<file path="config.mk">
export PLATFORM = ihp-sg13g2
export DESIGN_NAME = axilite_master
export DESIGN_NICKNAME = d
export VERILOG_FILES = /design/src/rtl/axilite_pkg.sv /design/src/rtl/axilite_req_slot.sv /design/src/rtl/axilite_master.sv
export SDC_FILE = /design/constraint.sdc
export NUM_CORES = 1
export LEC_CHECK = 0
export ABC_CLOCK_PERIOD_IN_PS = 1800
export BUFFER_PORTS_ARGS = -buffer_cell sg13g2_buf_2
export CAP_MARGIN = 10
export CORE_MARGIN = 25
export CORE_UTILIZATION = 50
export CTS_CLUSTER_DIAMETER = 30
export DETAILED_ROUTE_END_ITERATION = 8
export PLACE_DENSITY_LB_ADDON = 0.12
export SYNTH_ARGS = -nofsm -noshare
export SYNTH_HDL_FRONTEND = slang
export SYNTH_SLANG_ARGS = --single-unit
</file>
<file path="constraint.sdc">
create_clock -name axi_aclk -period 1.8 [get_ports axi_aclk]
set_input_delay 0.36 -clock axi_aclk [delete_from_list [all_inputs] [get_ports axi_aclk]]
set_output_delay 0.36 -clock axi_aclk [all_outputs]
set_load 0.02 [all_outputs]
</file>
<file path="src/rtl/axilite_pkg.sv">
// Shared types and default widths for the AXI-Lite initiator bridge.
package axilite_pkg;

    localparam int AXI_ADDR_W = 12;
    localparam int AXI_DATA_W = 32;

    typedef enum logic [1:0] {
        W_IDLE,
        W_ADDR,
        W_DATA,
        W_DONE
    } wr_state_e;

    typedef enum logic [1:0] {
        R_IDLE,
        R_ADDR,
        R_DATA,
        R_DONE
    } rd_state_e;

endpackage

</file>
<file path="src/rtl/axilite_req_slot.sv">
// One-deep request holding register. A push is stored when the slot is empty
// or is being popped in the same cycle; otherwise it is dropped and the sticky
// overflow flag is set.
module axilite_req_slot #(
    parameter int W = 8
) (
    input  logic         axi_aclk,
    input  logic         axi_aresetn,
    input  logic         push_i,
    input  logic         pop_i,
    input  logic [W-1:0] data_i,
    output logic         full_o,
    output logic [W-1:0] data_o,
    output logic         overflow_o
);

    logic         full_q, full_d;
    logic [W-1:0] data_q, data_d;
    logic         ovf_q, ovf_d;
    logic         accept;

    // Next-state: store, release, or flag a dropped request.
    always_comb begin
        accept = push_i && (!full_q || pop_i);
        full_d = full_q;
        data_d = data_q;
        ovf_d  = ovf_q;
        if (accept) begin
            full_d = 1'b1;
            data_d = data_i;
        end else if (pop_i) begin
            full_d = 1'b0;
        end
        if (push_i && !accept) ovf_d = 1'b1;
    end

    // Slot state registers.
    always_ff @(posedge axi_aclk or negedge axi_aresetn) begin
        if (!axi_aresetn) begin
            full_q <= 1'b0;
            data_q <= '0;
            ovf_q  <= 1'b0;
        end else begin
            full_q <= full_d;
            data_q <= data_d;
            ovf_q  <= ovf_d;
        end
    end

    assign full_o     = full_q;
    assign data_o     = data_q;
    assign overflow_o = ovf_q;

endmodule

</file>
<file path="src/rtl/axilite_master.sv">
// Backend-to-AXI-Lite bridge: independent posted-write and read channels,
// each with a one-deep pending slot for requests arriving while busy.
module axilite_master
    import axilite_pkg::*;
#(
    parameter int ADDR_WIDTH = AXI_ADDR_W,
    parameter int DATA_WIDTH = AXI_DATA_W
) (
    input  logic                    axi_aclk,
    input  logic                    axi_aresetn,
    input  logic                    bk_wstart,
    input  logic [ADDR_WIDTH-1:0]   bk_waddr,
    input  logic [DATA_WIDTH-1:0]   bk_wdata,
    input  logic [DATA_WIDTH/8-1:0] bk_wstrb,
    output logic                    bk_wdone,
    input  logic                    bk_rstart,
    input  logic [ADDR_WIDTH-1:0]   bk_raddr,
    output logic [DATA_WIDTH-1:0]   bk_rdata,
    output logic                    bk_rdone,
    output logic                    wr_overflow,
    output logic                    rd_overflow,
    output logic                    axi_awvalid,
    output logic [ADDR_WIDTH-1:0]   axi_awaddr,
    input  logic                    axi_awready,
    output logic                    axi_wvalid,
    output logic [DATA_WIDTH-1:0]   axi_wdata,
    output logic [DATA_WIDTH/8-1:0] axi_wstrb,
    input  logic                    axi_wready,
    output logic                    axi_arvalid,
    output logic [ADDR_WIDTH-1:0]   axi_araddr,
    input  logic                    axi_arready,
    input  logic                    axi_rvalid,
    input  logic [DATA_WIDTH-1:0]   axi_rdata,
    output logic                    axi_rready
);

    localparam int STRB_W = DATA_WIDTH / 8;
    localparam int WPL_W  = ADDR_WIDTH + DATA_WIDTH + STRB_W;

    // ---------------- write channel ----------------
    wr_state_e               w_state_q, w_state_d;
    logic [ADDR_WIDTH-1:0]   awaddr_q, awaddr_d;
    logic [DATA_WIDTH-1:0]   wdata_q, wdata_d;
    logic [STRB_W-1:0]       wstrb_q, wstrb_d;
    logic                    wdone_q;
    logic                    w_launch, w_direct, wslot_full, wslot_pop;
    logic [WPL_W-1:0]        wslot_dout;

    // A request may go straight to the bus when idle, or when finishing with
    // nothing pending; any other request is offered to the slot.
    assign w_launch  = (w_state_q == W_IDLE) || (w_state_q == W_DONE);
    assign w_direct  = bk_wstart && w_launch && !wslot_full;
    assign wslot_pop = (w_state_q == W_DONE) && wslot_full;

    axilite_req_slot #(.W(WPL_W)) u_wslot (
        .axi_aclk    (axi_aclk),
        .axi_aresetn (axi_aresetn),
        .push_i      (bk_wstart && !w_direct),
        .pop_i       (wslot_pop),
        .data_i      ({bk_waddr, bk_wdata, bk_wstrb}),
        .full_o      (wslot_full),
        .data_o      (wslot_dout),
        .overflow_o  (wr_overflow)
    );

    // Write FSM: AW then W strictly in sequence; pending slot takes priority.
    always_comb begin
        w_state_d = w_state_q;
        awaddr_d  = awaddr_q;
        wdata_d   = wdata_q;
        wstrb_d   = wstrb_q;
        case (w_state_q)
            W_IDLE: if (w_direct) begin
                awaddr_d  = bk_waddr;
                wdata_d   = bk_wdata;
                wstrb_d   = bk_wstrb;
                w_state_d = W_ADDR;
            end
            W_ADDR: if (axi_awready) w_state_d = W_DATA;
            W_DATA: if (axi_wready)  w_state_d = W_DONE;
            W_DONE: begin
                if (wslot_full) begin
                    {awaddr_d, wdata_d, wstrb_d} = wslot_dout;
                    w_state_d = W_ADDR;
                end else if (w_direct) begin
                    awaddr_d  = bk_waddr;
                    wdata_d   = bk_wdata;
                    wstrb_d   = bk_wstrb;
                    w_state_d = W_ADDR;
                end else begin
                    w_state_d = W_IDLE;
                end
            end
            default: w_state_d = W_IDLE;
        endcase
    end

    // Write state/payload registers; done pulse follows the W_DONE cycle.
    always_ff @(posedge axi_aclk or negedge axi_aresetn) begin
        if (!axi_aresetn) begin
            w_state_q <= W_IDLE;
            awaddr_q  <= '0;
            wdata_q   <= '0;
            wstrb_q   <= '0;
            wdone_q   <= 1'b0;
        end else begin
            w_state_q <= w_state_d;
            awaddr_q  <= awaddr_d;
            wdata_q   <= wdata_d;
            wstrb_q   <= wstrb_d;
            wdone_q   <= (w_state_q == W_DONE);
        end
    end

    assign axi_awvalid = (w_state_q == W_ADDR);
    assign axi_wvalid  = (w_state_q == W_DATA);
    assign axi_awaddr  = awaddr_q;
    assign axi_wdata   = wdata_q;
    assign axi_wstrb   = wstrb_q;
    assign bk_wdone    = wdone_q;

    // ---------------- read channel ----------------
    rd_state_e               r_state_q, r_state_d;
    logic [ADDR_WIDTH-1:0]   araddr_q, araddr_d;
    logic [DATA_WIDTH-1:0]   rdata_q, rdata_d;
    logic                    r_launch, r_direct, rslot_full, rslot_pop;
    logic [ADDR_WIDTH-1:0]   rslot_dout;

    assign r_launch  = (r_state_q == R_IDLE) || (r_state_q == R_DONE);
    assign r_direct  = bk_rstart && r_launch && !rslot_full;
    assign rslot_pop = (r_state_q == R_DONE) && rslot_full;

    axilite_req_slot #(.W(ADDR_WIDTH)) u_rslot (
        .axi_aclk    (axi_aclk),
        .axi_aresetn (axi_aresetn),
        .push_i      (bk_rstart && !r_direct),
        .pop_i       (rslot_pop),
        .data_i      (bk_raddr),
        .full_o      (rslot_full),
        .data_o      (rslot_dout),
        .overflow_o  (rd_overflow)
    );

    // Read FSM: AR handshake, then wait for R and capture the data.
    always_comb begin
        r_state_d = r_state_q;
        araddr_d  = araddr_q;
        rdata_d   = rdata_q;
        case (r_state_q)
            R_IDLE: if (r_direct) begin
                araddr_d  = bk_raddr;
                r_state_d = R_ADDR;
            end
            R_ADDR: if (axi_arready) r_state_d = R_DATA;
            R_DATA: if (axi_rvalid) begin
                rdata_d   = axi_rdata;
                r_state_d = R_DONE;
            end
            R_DONE: begin
                if (rslot_full) begin
                    araddr_d  = rslot_dout;
                    r_state_d = R_ADDR;
                end else if (r_direct) begin
                    araddr_d  = bk_raddr;
                    r_state_d = R_ADDR;
                end else begin
                    r_state_d = R_IDLE;
                end
            end
            default: r_state_d = R_IDLE;
        endcase
    end

    // Read state/payload registers.
    always_ff @(posedge axi_aclk or negedge axi_aresetn) begin
        if (!axi_aresetn) begin
            r_state_q <= R_IDLE;
            araddr_q  <= '0;
            rdata_q   <= '0;
        end else begin
            r_state_q <= r_state_d;
            araddr_q  <= araddr_d;
            rdata_q   <= rdata_d;
        end
    end

    assign axi_arvalid = (r_state_q == R_ADDR);
    assign axi_rready  = (r_state_q == R_DATA);
    assign axi_araddr  = araddr_q;
    assign bk_rdata    = rdata_q;
    assign bk_rdone    = (r_state_q == R_DONE);

endmodule

</file>
; ---- Word-level counts from Yosys, hierarchy flattened
; Index checks and enable logic that the tools add are counted.
[totals]
ff_bits = 161
elab_cells = 85
out_inout_bits = 100
in_bits = 100
[op_classes]
muxes = 28
eq_ne = 12
n_reduce_logical = 31
[op_table]
columns = cell, count
row1 = 32-bit 2-to-1 mux, 2
row2 = 32-bit one-hot mux with 2 select lines, 1
row3 = 12-bit 2-to-1 mux, 4
row4 = 12-bit one-hot mux with 2 select lines, 2
row5 = 2-bit one-hot mux with 4 select lines, 2
row6 = 1-bit logical AND, 12
row7 = 2-bit 2-to-1 mux, 6
row8 = 2-bit equality test (second input constant), 4
row9 = 1-bit 2-to-1 mux, 8
row10 = 4-bit 2-to-1 mux, 2
row11 = 4-bit one-hot mux with 2 select lines, 1
row12 = 2-bit nonzero test, 4
row13 = 1-bit logical NOT, 6
row14 = 2-bit by 1-bit inequality test with 1-bit output (second input constant), 3
row15 = 2-bit inequality test (second input constant), 3
row16 = 3-bit AND reduction, 2
row17 = 2-bit by 1-bit equality test with 1-bit output (second input constant), 2
row18 = 2-bit logical NOT, 2
row19 = 1-bit logical OR, 4
row20 = 2-bit AND reduction, 1

; ---- Depth between registers and ports, before layout
; Gate-level depths: netlist (run 1).
[depth]
depth_word = 9
mapped_depth = 9
ltp_nobuf = 5

; ---- Modules after synthesis
; A second synthesis (run 1) with hierarchy kept.
[hier_totals]
hier_cells = 617
hier_area_um2 = 13486.4
[by_module_without_submodules]
columns = mod, n_inst, cells_each, area_per_inst_um2
row1 = axilite_master, 1, 475, 8992.2
row2 = axilite_req_slot (u_wslot), 1, 109, 3510.9
row3 = axilite_req_slot (u_rslot), 1, 33, 983.4

; ---- Worst setup path after synthesis (run 1)
; Ideal clock, no wire load.
[synth_path]
path_type = input -> register
startpoint = input bk_wstart
endpoint = register wdata_q[19], in the netlist axi_wdata[19]
cell_stages = 8
slack_ns = 0.665
t_arrival_ns = 1.007
setup_time_ns = 0.127
required_ns = 1.673
cell_sequence = buf_4 nor2b_1 buf_2 o21ai_1 buf_2 buf_8 buf_8 a22oi_1
[synth_between]
elab_chain_cells = 5
[synth_lines]
columns = item, line_no
row1 = start: declaration, axilite_master.sv:11  ; input logic bk_wstart,
row2 = 1-bit logical AND (*) (2 in a row), axilite_master.sv:52  ; assign w_direct = bk_wstart && w_launch && !wslot_full;
row3 = 32-bit 2-to-1 mux (*), --
row4 = 32-bit 2-to-1 mux, --
row5 = 32-bit one-hot mux with 2 select lines (*), --
row6 = end signal: assignment, axilite_master.sv:109  ; wdata_q <= wdata_d;
row7 = end: declaration, axilite_master.sv:43  ; logic [DATA_WIDTH-1:0] wdata_q, wdata_d;
; Every way passes the cells marked *; elsewhere a longest branch is shown, timed or not.
; A chain may end at the register's enable or synchronous reset.

; ---- Final worst setup path (run 1)
[layout_path]
startpoint = register r_state_q[0]
endpoint = output bk_rdone
[layout_between]
elab_chain_cells = 1
[layout_lines]
columns = item, line_no
row1 = start: declaration, axilite_master.sv:123  ; rd_state_e r_state_q, r_state_d;
row2 = start signal: assignment, axilite_master.sv:181  ; r_state_q <= r_state_d;
row3 = 2-bit equality test, axilite_master.sv:191  ; assign bk_rdone = (r_state_q == R_DONE);
row4 = end: declaration, axilite_master.sv:19  ; output logic bk_rdone,
; Every way passes these cells.

==> results of run 1 <==
==> synth_stat cells, drive strengths merged, types with 8 or more instances <==
cell type  instances  share of area
nor2b             19          0.011
nand2              8         0.0041
a21o              50          0.040
a21oi             53          0.031
dfrbpq           161           0.50
a221oi            72          0.066
nor2             135          0.062
o21ai             67          0.038
nand2b            97          0.055
inv              141          0.048
mux2              33          0.038
buf               88          0.062
a22oi             61          0.042
==> power by group through the flow <==
stage,Combinational (mW),Clock (mW),Sequential (mW)
floorplan,2.85,0,7.94
global placement,4.82,0,7.57
detailed placement,4.86,0,7.59
CTS,4.90,3.87,7.57
global route,5.34,4.03,7.70
finish,4.85,3.84,7.55
==> final cells by class <==
class                      instances  area share
sequential                       161       0.408
multi-input combinational        604       0.325
timing repair buffer             339       0.149
clock buffer                      49      0.0778
inverter                         141      0.0398
clock inverter                     1    0.000282
==> worst register-to-register path, stage by stage, from the launching register on <==
cell and delay [ps]:
dfrbpq_1 250, buf_1 200, or2_1 150, buf_1 180, buf_1 220, a21oi_1 100
a21o_1 120, a221oi_1 140
==> routing by layer <==
metal,global-route usage,share of wire,vias to the layer above
Metal1,-,-,4101
Metal2,0.219,0.49,3637
Metal3,0.162,0.49,135
Metal4,0,0.018,0
Metal5,0,0,-
==> registers in the layout, indices dropped and copies added, names as in the netlist <==
register            flops
u_wslot.overflow_o      1
u_wslot.full_o          1
axi_awaddr             12
u_rslot.data_o         12
bk_rdata               32
w_state_q               2
u_rslot.full_o          1
r_state_q               2
axi_wstrb               4
axi_wdata              32
bk_wdone                1
u_rslot.overflow_o      1
u_wslot.data_o         48
axi_araddr             12
==> kinds of logic after synthesis <==
family | Yosys count | synth area share
multiplexers | 34 | 0.0400
buffers and inverters | 229 | 0.111
AND/OR/NAND/NOR | 267 | 0.138
AO/OA/AOI/OAI | 303 | 0.216
flip-flops | 161 | 0.496
==> per-stage QoR <==
stage	cell area, um2	power (mW)	setup WS (ps)
final	19300	16.2	281
after global routing	19300	17.1	118
after CTS	19300	16.3	255
after detailed placement	17800	12.4	277
after global placement	17800	12.4	286
after floorplan	15900	10.8	665
==> worst paths after layout <==
kind | cells past startpoint | end
worst min register to register | 1 | u_rslot.overflow_o$_DFFE_PN0P_
worst max-delay path | 4 | bk_rdone
worst min-delay path | 2 | bk_rdata[30]$_DFFE_PN0P_
max in group asynchronous | 4 | bk_rdata[18]$_DFFE_PN0P_
min in group asynchronous | 2 | axi_wdata[5]$_DFFE_PN0P_
worst max register to register | 7 | u_wslot.data_o[11]$_DFFE_PN0P_
==> cells in the final DEF, fill, tap and decap left out, types with 2 or more instances in the layout <==
master    count
buf_2       206
dfrbpq_1    161
inv_1       141
nor2_1      134
buf_1       128
nand2b_1     97
a221oi_1     72
o21ai_1      67
a22oi_1      61
a21oi_1      52
a21o_1       50
buf_8        35
mux2_1       33
nor2b_1      17
buf_16       16
nand2_1       6
or2_1         3
buf_4         3
nor2b_2       2
and2_1        2
nand2_2       2
==> results.md, run 1 <==
Finish:
- The ratio of cells with drive above 1 in the final layout is 0.207.
- After the last flow step, the layout net total stands at about 1,400.
- The combined area of the multi-input logic cells is 6270 um2.
- The final core utilization is 0.626.
- The repair_antennas step left the layout with diodes totalling 0.
- The final cell count without fillers is 1,295.
- The layout has between 1,500 and 2,000 filler cells.
- The area occupied by registers is just under 8000 um2.
- Relative to the synthesized area, the layout overhead comes to 21.4%.

Setup path:
- The critical path contains buffers and inverters numbering 3 combined.
- The critical path goes through buf_1 -> nand2_1 -> inv_1 -> buf_2.
- The setup path with the least slack is of type reg2out.
- The peak fanout along the critical path is 7.
- On the critical path the largest part of the delay comes from buffers and inverters.
- The launch point of the worst path is r_state_q[0]$_DFFE_PN0P_.
- The category of the worst setup path capture point is an output pin.
- On the critical path, the stage with the largest delay is an instance of dfrbpq_1.
- The startpoint identified for the worst register-to-register timing path is w_state_q[0]$_DFFE_PN0P_.
- The arrival time of data at the critical path endpoint is ~1200 ps.
- The kind of launch point of the worst setup path is a register.
- The setup slack of the worst register-to-register path is slightly below 300 ps.
- The worst path required time is about 1400 ps.
- The largest single stage delay on the critical path is ~230 ps.

Routing:
- The Metal2 wire length is around 18,000 um.
- The number of antenna-violating nets in the routed design is 0.
- The number of design rule violations left after detail routing is 0.
- The routed design uses around 18,000 um of Metal3 wire.
- The length of routed Metal4 wiring is 676 um.
- In the routed layout, each cell is associated on average with a via count of between 6 and 7.
- After detailed routing, the average wire length per cell comes to ~29 um.
- The detailed-routing iteration count for the pre-antenna-repair pass is 4.
- Wires add up to around 37,000 um.
- The total via count in the routed design is ~7,900.
- The first routing iteration left between 400 and 500 violations.

Power:
- The internal power consumption is approximately 12 mW.
- Of the total power, the clock network draws 0.236.
- Summed over all nets, the switching power comes to ~4.7 mW.
- The switching share of power is 0.289.
- The share of total power dissipated in combinational logic is 0.299.
- IR analysis of the VDD net gives a maximum drop of between 9 and 10 mV.
- The cell leakage power is approximately 850 nW.
- The share of total power in sequential cells is 0.465.
- The ratio of total power to cell area is between 800 and 900 nW/um2.

GRT:
- The largest net degree at the start of global routing is 17.
- For this run the aggregate overflow at the end of global routing stands at 0.
- For this run, the total global-route usage over all layers was measured as 0.0940.
- The initial antenna violation count came to 0.
- The global-route wire length before repair is about 57,000 um.
- The number of global-route vias before repair was around 8,500.

Timing:
- The count of endpoints failing setup in the final report is 0.
- For this run, the top clock speed supported by timing is roughly 0.66 GHz.
- At the pin with the least slew margin, the transition time is roughly 300 ps.
- Setup repair after global routing left no endpoint under its margin.
- The number of pins with negative max-slew slack in the final report is 0.
- The final-report hold violation count is 0.
- In the final timing run, aggregate negative setup slack is 0 ps.
- The worst pin sits at a relative slew slack of 0.880.
- The routed design could run at a clock period as short as 1520 ps.
- The number of max-fanout violations in the final report is 1.
- Of the available clock period, the critical path in the final layout requires 0.844.
- Across the routed clock network, the largest skew measured is about 7.7 ps.
- The final hold slack is approximately 180 ps.

Min path:
- The min-delay analysis places its worst path in the category in2reg.
- The worst hold path begins at axi_rdata[30].

Clock tree:
- The cts-stage hold buffer count is 0.
- The H-tree was split into 5 levels.
- Clock-pin slew was measured on the worst setup and hold paths at around 20 ps.
- The latest clock arrival within the worst-skew pair is between 300 and 400 ps.
- The buffers inserted during post-CTS setup optimization is 0.
- The post-cts resize count is 0.
- In this run the deepest clock path goes through 3 buffers.
- The CTS buffer count is between 40 and 50.
- TritonCTS built the clock tree.
- The number of clock sinks is 161.
- The tree is rooted in a buf_8.

Yosys:
- The prevailing post-synth register cell is dfrbpq_1.
- The synthesized netlist net count is about 1,100.
- Synthesis produced 994 cells.
- The post-synthesis register bit count is ~160.
- The synthesized area per cell is about 16 um2.
- The cell area that synthesis handed to floorplanning was ~16,000 um2.
- The number of library cell types mapped by synthesis is 27.
- For this run, the number of Yosys warnings is 1.
- The register area share after synthesis is 0.496.

Placed design:
- In this run the tool buffered the top-level ports with roughly 200 buffer cells.
- The detailed placer's ending HPWL is 28,800 um.
- The cell total after placement is 1,245.
- The placer congestion estimate is 0.594.

Run status:
- The final reports fail on fanout limit.
- The flow ran to the end, but the final reports show violations.

Die:
- For this configuration, the core starts out at a cell density of 0.516.
- The die outline height is between 200 and 250 um.
- The floorplan has 46 rows.
- The tap cell count is 0.
- The horizontal extent of the die is about 230 um.
- The die area is between 50,000 and 60,000 um2.
- For this design the top-level I/O count stands at 200.
- In this run the standard cell core region covers just over 30,000 um2.

Flow run:
- The max-capacitance violation count is 0.
No activity file was read; power rests on OpenSTA's default activity.
==> run 2, diff against run 1 <==
Settings changed: ABC_CLOCK_PERIOD_IN_PS 1800 to 1450.
Clock period 1.8 ns to 1.45 ns, I/O delays scaled along.
==> run 2 against run 1 <==
Against the previous run:
- the run still ends with fanout limit unresolved
- total power increased by 25%
- die area unchanged
- utilization increased by 0.69 points
- critical path depth fell by 1
- critical endpoint is now axi_wvalid
- non-clock buffer count increased by 18
- largest power group unchanged
- clock power is 24% higher
==> results.md, run 2 (synthesis results as in run 1) <==
Setup path:
- The category of the worst setup path capture point is an output pin (unchanged).
- The peak fanout along the critical path is 7 (unchanged).
- The kind of launch point of the worst setup path is a register (unchanged).
- The arrival time of data at the critical path endpoint was 1030 ps (was 1160 ps).
- The depth of the worst register-to-register path is 7 (unchanged).
- Critical path cell sequence: nor2b_1 -> buf_1 -> buf_2 (was buf_1 -> nand2_1 -> inv_1 -> buf_2).
- The launch point of the worst path is w_state_q[1]$_DFFE_PN0P_ (was r_state_q[0]$_DFFE_PN0P_).
- The critical setup path kind was reg2out (unchanged).
- The source of the worst register-to-register timing path is w_state_q[0]$_DFFE_PN0P_ (unchanged).
- The setup slack of the worst register-to-register path is 140 ps (was 290 ps).
- The dominant delay contributor by cell family on the critical path is flip-flops (was buffers and inverters).
- The cell type of the slowest stage on the worst timing path was dfrbpq_1 (unchanged).
- The endpoint of the worst register-to-register path was axi_awaddr[2]$_DFFE_PN0P_ (was u_wslot.data_o[11]$_DFFE_PN0P_).
- The biggest cell delay along the critical path came to 260 ps (was 230 ps).
- The number of buffers and inverters on the critical path is 2 (was 3).
- The worst path required time came to 1160 ps (was 1440 ps).

Timing:
- The highest clock rate is between 0.7 and 0.8 GHz.
- The final critical delay including setup and external delays is 1320 ps.
- The slew of the pin with the lowest slew margin is 272 ps (was 301 ps).
- The final-report hold violation count is 0 (unchanged).
- The final sum of negative setup slack is 0 ps (unchanged).
- The count of endpoints failing setup in the final report is 0 (unchanged).
- The normalized max-slew margin is 0.891 (was 0.880).
- In the finished design, the share of the clock period the worst path needs comes to 0.909.
- Setup repair after global routing missed its margin: no (unchanged).
- The number of pins with negative max-slew slack in the final report is 0 (unchanged).
- The number of max-fanout violations in the final report is 1 (unchanged).
- The final critical-path setup slack is 132 ps (was 281 ps).
- The final hold slack is 108 ps (was 183 ps).
- The setup clock skew after layout is 16.9 ps (was 7.70 ps).

Routing:
- The post-detailed-route wirelength per cell is 28.2 um (was 28.7 um).
- The length of routed Metal4 wiring is 763 um (was 676 um).
- The starting DRC count in detailed routing is 435 (was 417).
- The number of antenna-violating nets in the routed design is 0 (unchanged).
- The detailed-routing iteration count for the pre-antenna-repair pass is 4 (unchanged).
- The detail-routed via count per cell is 6.04 (was 6.08).
- The routed wire length is 37,000 um (was 37,200 um).
- The wire length on Metal3 is 18,000 um (was 18,200 um).
- The total via count in the routed design is 7,936 (was 7,873).
- The Metal2 wire length was 18,300 um (about the same).
- The number of design rule violations left after detail routing is 0 (unchanged).

Die:
- The effective utilization at floorplan is 0.516 (unchanged).
- The boundary pin count came to 200 (unchanged).
- The die area is 52,200 um2 (unchanged).
- The site row count is 46 (unchanged).
- The core area is 30,900 um2 (unchanged).
- The tap cell count is 0 (unchanged).
- The horizontal extent of the die is 228 um (unchanged).
- The die outline height came to 228 um (unchanged).

Finish:
- The design area is 19,500 um2 (was 19,300 um2).
- The final cell count without fillers was 1,313 (was 1,295).
- The area occupied by registers is 7890 um2 (unchanged).
- The ratio of cells with drive above 1 in the final layout was 0.222 (was 0.207).
- The final core utilization is 0.633 (was 0.626).
- The filler cell count in the final layout is 1,613 (was 1,626).
- Commonest cells after routing, fill and taps aside: 225 x buf_2, 161 x dfrbpq_1, 141 x inv_1, 134 x nor2_1, 123 x buf_1 (was 206 x buf_2, 161 x dfrbpq_1, 141 x inv_1, 134 x nor2_1, 128 x buf_1).
- The post-layout net count is 1,414 (was 1,396).
- The growth of design area from synthesis to finish is 22.7% (was 21.4%).
- The most frequent standard cell in the layout excluding fill and tap cells is buf_2 (unchanged).
- The number of flip-flops in the largest register is 48 (unchanged).
- The antenna diode count is 0 (unchanged).
- The combined area of the multi-input logic cells is 6270 um2 (unchanged).

Power:
- The worst supply voltage drop on vdd is 13.7 mV (was 9.07 mV).
- The total design power was 20.3 mW (was 16.2 mW).
- The cell leakage power is 837 nW (was 848 nW).
- The ratio of total power to cell area came to 1040 nW/um2 (was 840 nW/um2).

Min path:
- The hold-critical path depth is 2 (unchanged).
- The launch instance of the worst min-delay path is axi_rdata[30] (unchanged).
- The worst-case hold path end point is bk_rdata[30]$_DFFE_PN0P_ (unchanged).
- The type of the worst min-delay path is in2reg (unchanged).

Clock tree:
- The buffers inserted during post-CTS setup optimization is 0 (unchanged).
- The number of clock sinks is 161 (unchanged).
- The cts-stage hold buffer count was 0 (unchanged).
- The clock transition time at the flip-flop clock pins of the worst setup and hold paths is 30 ps (was 20 ps).
- The number of H-tree levels is 5 (unchanged).
- The buffer levels on the longest clock path came to 3 (unchanged).
- The clock tree from TritonCTS is done (unchanged).
- The clock tree root driver cell is buf_8 (unchanged).
- The CTS buffer count is 49 (unchanged).
- The latest clock arrival within the worst-skew pair is 380 ps (was 370 ps).

GRT:
- The global-route wire length before repair is 56,600 um (was 57,100 um).
- The total global-route track usage is 0.0933 (was 0.0940).
- The overflow left after global routing was 0 (unchanged).
- The largest net degree at the start of global routing came to 17 (unchanged).
- The initial antenna violation count was 0 (unchanged).
- The number of global-route vias before repair is 8,357 (was 8,468).

Placed design:
- The placed cell area is 18,000 um2 (was 17,800 um2).
- The count of buffers inserted at the top-level ports is 199 (unchanged).
- The detailed placer's ending HPWL is 28,900 um (was 28,800 um).
- The cell total after placement is 1,263 (was 1,245).
- The placer congestion estimate was 0.597 (was 0.594).
- The setup slack after placement is 117 ps (was 277 ps).

Run status:
- Status: complete, but fails checks (unchanged).
- Violated checks: fanout limit (unchanged).

Flow run:
- The max-capacitance violation count was 0 (unchanged).
run 2: worst reg2reg max path, stage by stage, from the launching register on:
cell and delay (ps):
dfrbpq_1 250, buf_2 170, nand3_1 160, inv_1 60, o21ai_1 100, buf_2 160, buf_1 170, a22oi_1 110
run 2: power by group:
group	switching, mW	internal, mW
Combinational	3.54	2.57
Clock	1.49	3.27
Sequential	0.809	8.60
run 2: area by class of cell:
type,instances,share of cell area
clock inverter,1,0.000279
timing repair buffer,357,0.159
inverter,141,0.0394
clock buffer,49,0.0770
multi-input combinational,604,0.321
sequential,161,0.404
run 2: routing by layer:
layer   share of wire  global-route usage
Metal5              0                   0
Metal4          0.021                   0
Metal3           0.48               0.160
Metal2           0.49               0.220
run 2: worst max-delay path by stage:
stage | depth (start not counted) | endpoint
5_1_grt | 7 | axi_wdata[18]$_DFFE_PN0P_
6_report | 3 | axi_wvalid
3_5_place_dp | 7 | u_wslot.data_o[46]$_DFFE_PN0P_
4_1_cts | 3 | axi_wvalid
3_3_place_gp | 7 | axi_awaddr[11]$_DFFE_PN0P_
2_1_floorplan | 8 | axi_wdata[19]$_DFFE_PN0P_
run 2: repair_timing:
item,in CTS,in global routing
setup endpoints to repair,0,1
gates resized for setup,0,1
endpoints found under the hold margin,0,0
==> run 3, diff against run 2 <==
Settings changed: CORE_UTILIZATION 50 to 43.
==> run 3 against run 2 <==
Against the previous run:
- the flow still finishes with violations (fanout limit)
- clock power is essentially flat
- maximum frequency rose by 0.92%
- sequential power hardly changed
- register-to-register slack about the same
- critical path type unchanged
- critical endpoint unchanged
==> results.md, run 3 (synthesis results as in run 1) <==
Setup path:
- The cell type of the slowest stage on the worst timing path is dfrbpq_1 (unchanged).
- The dominant delay contributor by cell family on the critical path was flip-flops (unchanged).
- The number of buffers and inverters on the critical path is 2 (unchanged).
- The critical setup path kind is reg2out (unchanged).
- The category of the worst setup path capture point was an output pin (unchanged).
- The peak fanout along the critical path is 6 (was 7).
- The kind of launch point of the worst setup path is a register (unchanged).
- Critical path cell sequence: nor2b_1 -> buf_1 -> buf_2 (unchanged).
- The worst path required time is 1160 ps (about the same).
- The arrival time of data at the critical path endpoint was 1020 ps (was 1030 ps).
- The biggest cell delay along the critical path is 250 ps (was 260 ps).

Finish:
- The area occupied by registers is 7890 um2 (unchanged).
- Commonest cells after routing, fill and taps aside: 225 x buf_2, 161 x dfrbpq_1, 141 x inv_1, 134 x nor2_1, 120 x buf_1 (was 225 x buf_2, 161 x dfrbpq_1, 141 x inv_1, 134 x nor2_1, 123 x buf_1).
- The combined area of the multi-input logic cells is 6270 um2 (unchanged).
- The most frequent standard cell in the layout excluding fill and tap cells is buf_2 (unchanged).
- The design area was 19,500 um2 (about the same).
- The antenna diode count was 0 (unchanged).
- The post-layout net count is 1,412 (was 1,414).
- The number of flip-flops in the largest register was 48 (unchanged).
- The filler cell count in the final layout is 2,068 (was 1,613).
- The ratio of cells with drive above 1 in the final layout came to 0.223 (was 0.222).
- The growth of design area from synthesis to finish came to 22.6% (was 22.7%).

Placed design:
- The placed cell area is 18,000 um2 (about the same).
- The setup slack after placement is 30.6 ps (was 117 ps).
- The detailed placer's ending HPWL is 29,400 um (was 28,900 um).
- The placer congestion estimate is 0.600 (was 0.597).
- The count of buffers inserted at the top-level ports is 199 (unchanged).

Die:
- The tap cell count is 0 (unchanged).
- The core area is 36,200 um2 (was 30,900 um2).
- The effective utilization at floorplan is 0.440 (was 0.516).
- The horizontal extent of the die is 242 um (was 228 um).
- The boundary pin count came to 200 (unchanged).
- The die area was 58,800 um2 (was 52,200 um2).
- The site row count is 50 (was 46).
- The die outline height came to 242 um (was 228 um).

Clock tree:
- The clock tree from TritonCTS is done (unchanged).
- The number of H-tree levels is 5 (unchanged).
- The clock transition time at the flip-flop clock pins of the worst setup and hold paths is 30 ps (about the same).
- The clock tree root driver cell is buf_8 (unchanged).
- The buffer levels on the longest clock path was 3 (unchanged).
- The latest clock arrival within the worst-skew pair is 370 ps (was 380 ps).
- The number of clock sinks came to 161 (unchanged).
- The cts-stage hold buffer count is 0 (unchanged).
- The CTS buffer count came to 49 (unchanged).

Routing:
- The number of design rule violations left after detail routing came to 0 (unchanged).
- The starting DRC count in detailed routing was 347 (was 435).
- The post-detailed-route wirelength per cell is 28.6 um (was 28.2 um).
- The wire length on Metal3 came to 18,400 um (was 18,000 um).
- The number of antenna-violating nets in the routed design is 0 (unchanged).
- The Metal2 wire length is 18,400 um (was 18,300 um).
- The detail-routed via count per cell came to 5.96 (was 6.04).
- The routed wire length is 37,400 um (was 37,000 um).
- The detailed-routing iteration count for the pre-antenna-repair pass is 4 (unchanged).
- The total via count in the routed design is 7,815 (was 7,936).
- The length of routed Metal4 wiring is 651 um (was 763 um).

Timing:
- The setup clock skew after layout came to 4.61 ps (was 16.9 ps).
- The number of max-fanout violations in the final report is 1 (unchanged).
- The final sum of negative setup slack is 0 ps (unchanged).
- The final critical-path setup slack is 145 ps (was 132 ps).
- The count of endpoints failing setup in the final report is 0 (unchanged).
- The highest clock rate is 0.766 GHz (was 0.759 GHz).
- The slew of the pin with the lowest slew margin was 256 ps (was 272 ps).
- The number of pins with negative max-slew slack in the final report is 0 (unchanged).
- The final critical delay including setup and external delays was 1310 ps (was 1320 ps).
- Setup repair after global routing missed its margin: no (unchanged).
- The normalized max-slew margin is 0.898 (was 0.891).
- The final-report hold violation count is 0 (unchanged).
- The final period utilization was 0.900 (was 0.909).
- The final hold slack was 113 ps (was 108 ps).

GRT:
- The initial antenna violation count came to 0 (unchanged).
- The overflow left after global routing came to 0 (unchanged).
- The largest net degree at the start of global routing came to 17 (unchanged).
- The global-route wire length before repair was 57,400 um (was 56,600 um).
- The number of global-route vias before repair came to 8,482 (was 8,357).
- The total global-route track usage is 0.0840 (was 0.0933).

Min path:
- The type of the worst min-delay path is in2reg (unchanged).

Power:
- The worst supply voltage drop on vdd is 17.0 mV (was 13.7 mV).
- The total design power is 20.2 mW (was 20.3 mW).
- The cell leakage power is 1160 nW (was 837 nW).
- The ratio of total power to cell area is 1040 nW/um2 (about the same).

Flow run:
- The max-capacitance violation count is 0 (unchanged).

Run status:
- Violated checks: fanout limit (unchanged).
- Status: complete, but fails checks (unchanged).
==> run 3: cell count changes in the layout (fill, tap and decap cells not counted) <==
cell | before | now
buf_8 | 37 | 36
buf_4 | 5 | 7
buf_1 | 123 | 120
==> run 3: power breakdown <==
part / internal, mW / total, mW / switching (mW)
Clock: 3.27 / 4.74 / 1.47
Sequential: 8.60 / 9.38 / 0.779
Combinational: 2.56 / 6.11 / 3.55
Total: 14.4 / 20.2 / 5.80
==> run 3: stage by stage <==
stage	util	std cells
2_1_floorplan	-	994
3_3_place_gp	0.497	1260
3_5_place_dp	0.498	1261
4_1_cts	0.539	1311
5_1_grt	0.539	1311
6_report	0.539	1311
==> run 3: final timing paths <==
path	slack, ps	cells after the start	from	end
max in group asynchronous	830	3	axi_aresetn	u_rslot.data_o[2]$_DFFE_PN0P_
worst min-delay path	110	2	axi_rdata[19]	bk_rdata[19]$_DFFE_PN0P_
min in group asynchronous	320	2	axi_aresetn	u_rslot.data_o[10]$_DFFE_PN0P_
worst max-delay path	140	3	w_state_q[1]$_DFFE_PN0P_	axi_wvalid
worst min register to register	280	1	u_rslot.overflow_o$_DFFE_PN0P_	u_rslot.overflow_o$_DFFE_PN0P_
worst max register to register	150	8	w_state_q[0]$_DFFE_PN0P_	u_wslot.data_o[37]$_DFFE_PN0P_
==> run 3: timing repair <==
item                                    4_1_cts  5_1_grt
hold endpoints to repair                      0        0
setup buffers                                 0        0
endpoints found under the setup margin        0        8
gates resized for setup                       0        2
==> run 3: final cells by class <==
type / instances / area share
inverter: 141 / 0.0394
sequential: 161 / 0.404
multi-input combinational: 604 / 0.321
clock inverter: 1 / 0.000279
clock buffer: 49 / 0.0770
timing repair buffer: 355 / 0.158
==> run 3: layer usage <==
layer	share of wire	GRT usage	vias up
Metal5	0	0	-
Metal4	0.017	0	0
Metal3	0.49	0.146	124
Metal2	0.49	0.195	3563
Metal1	-	-	4128
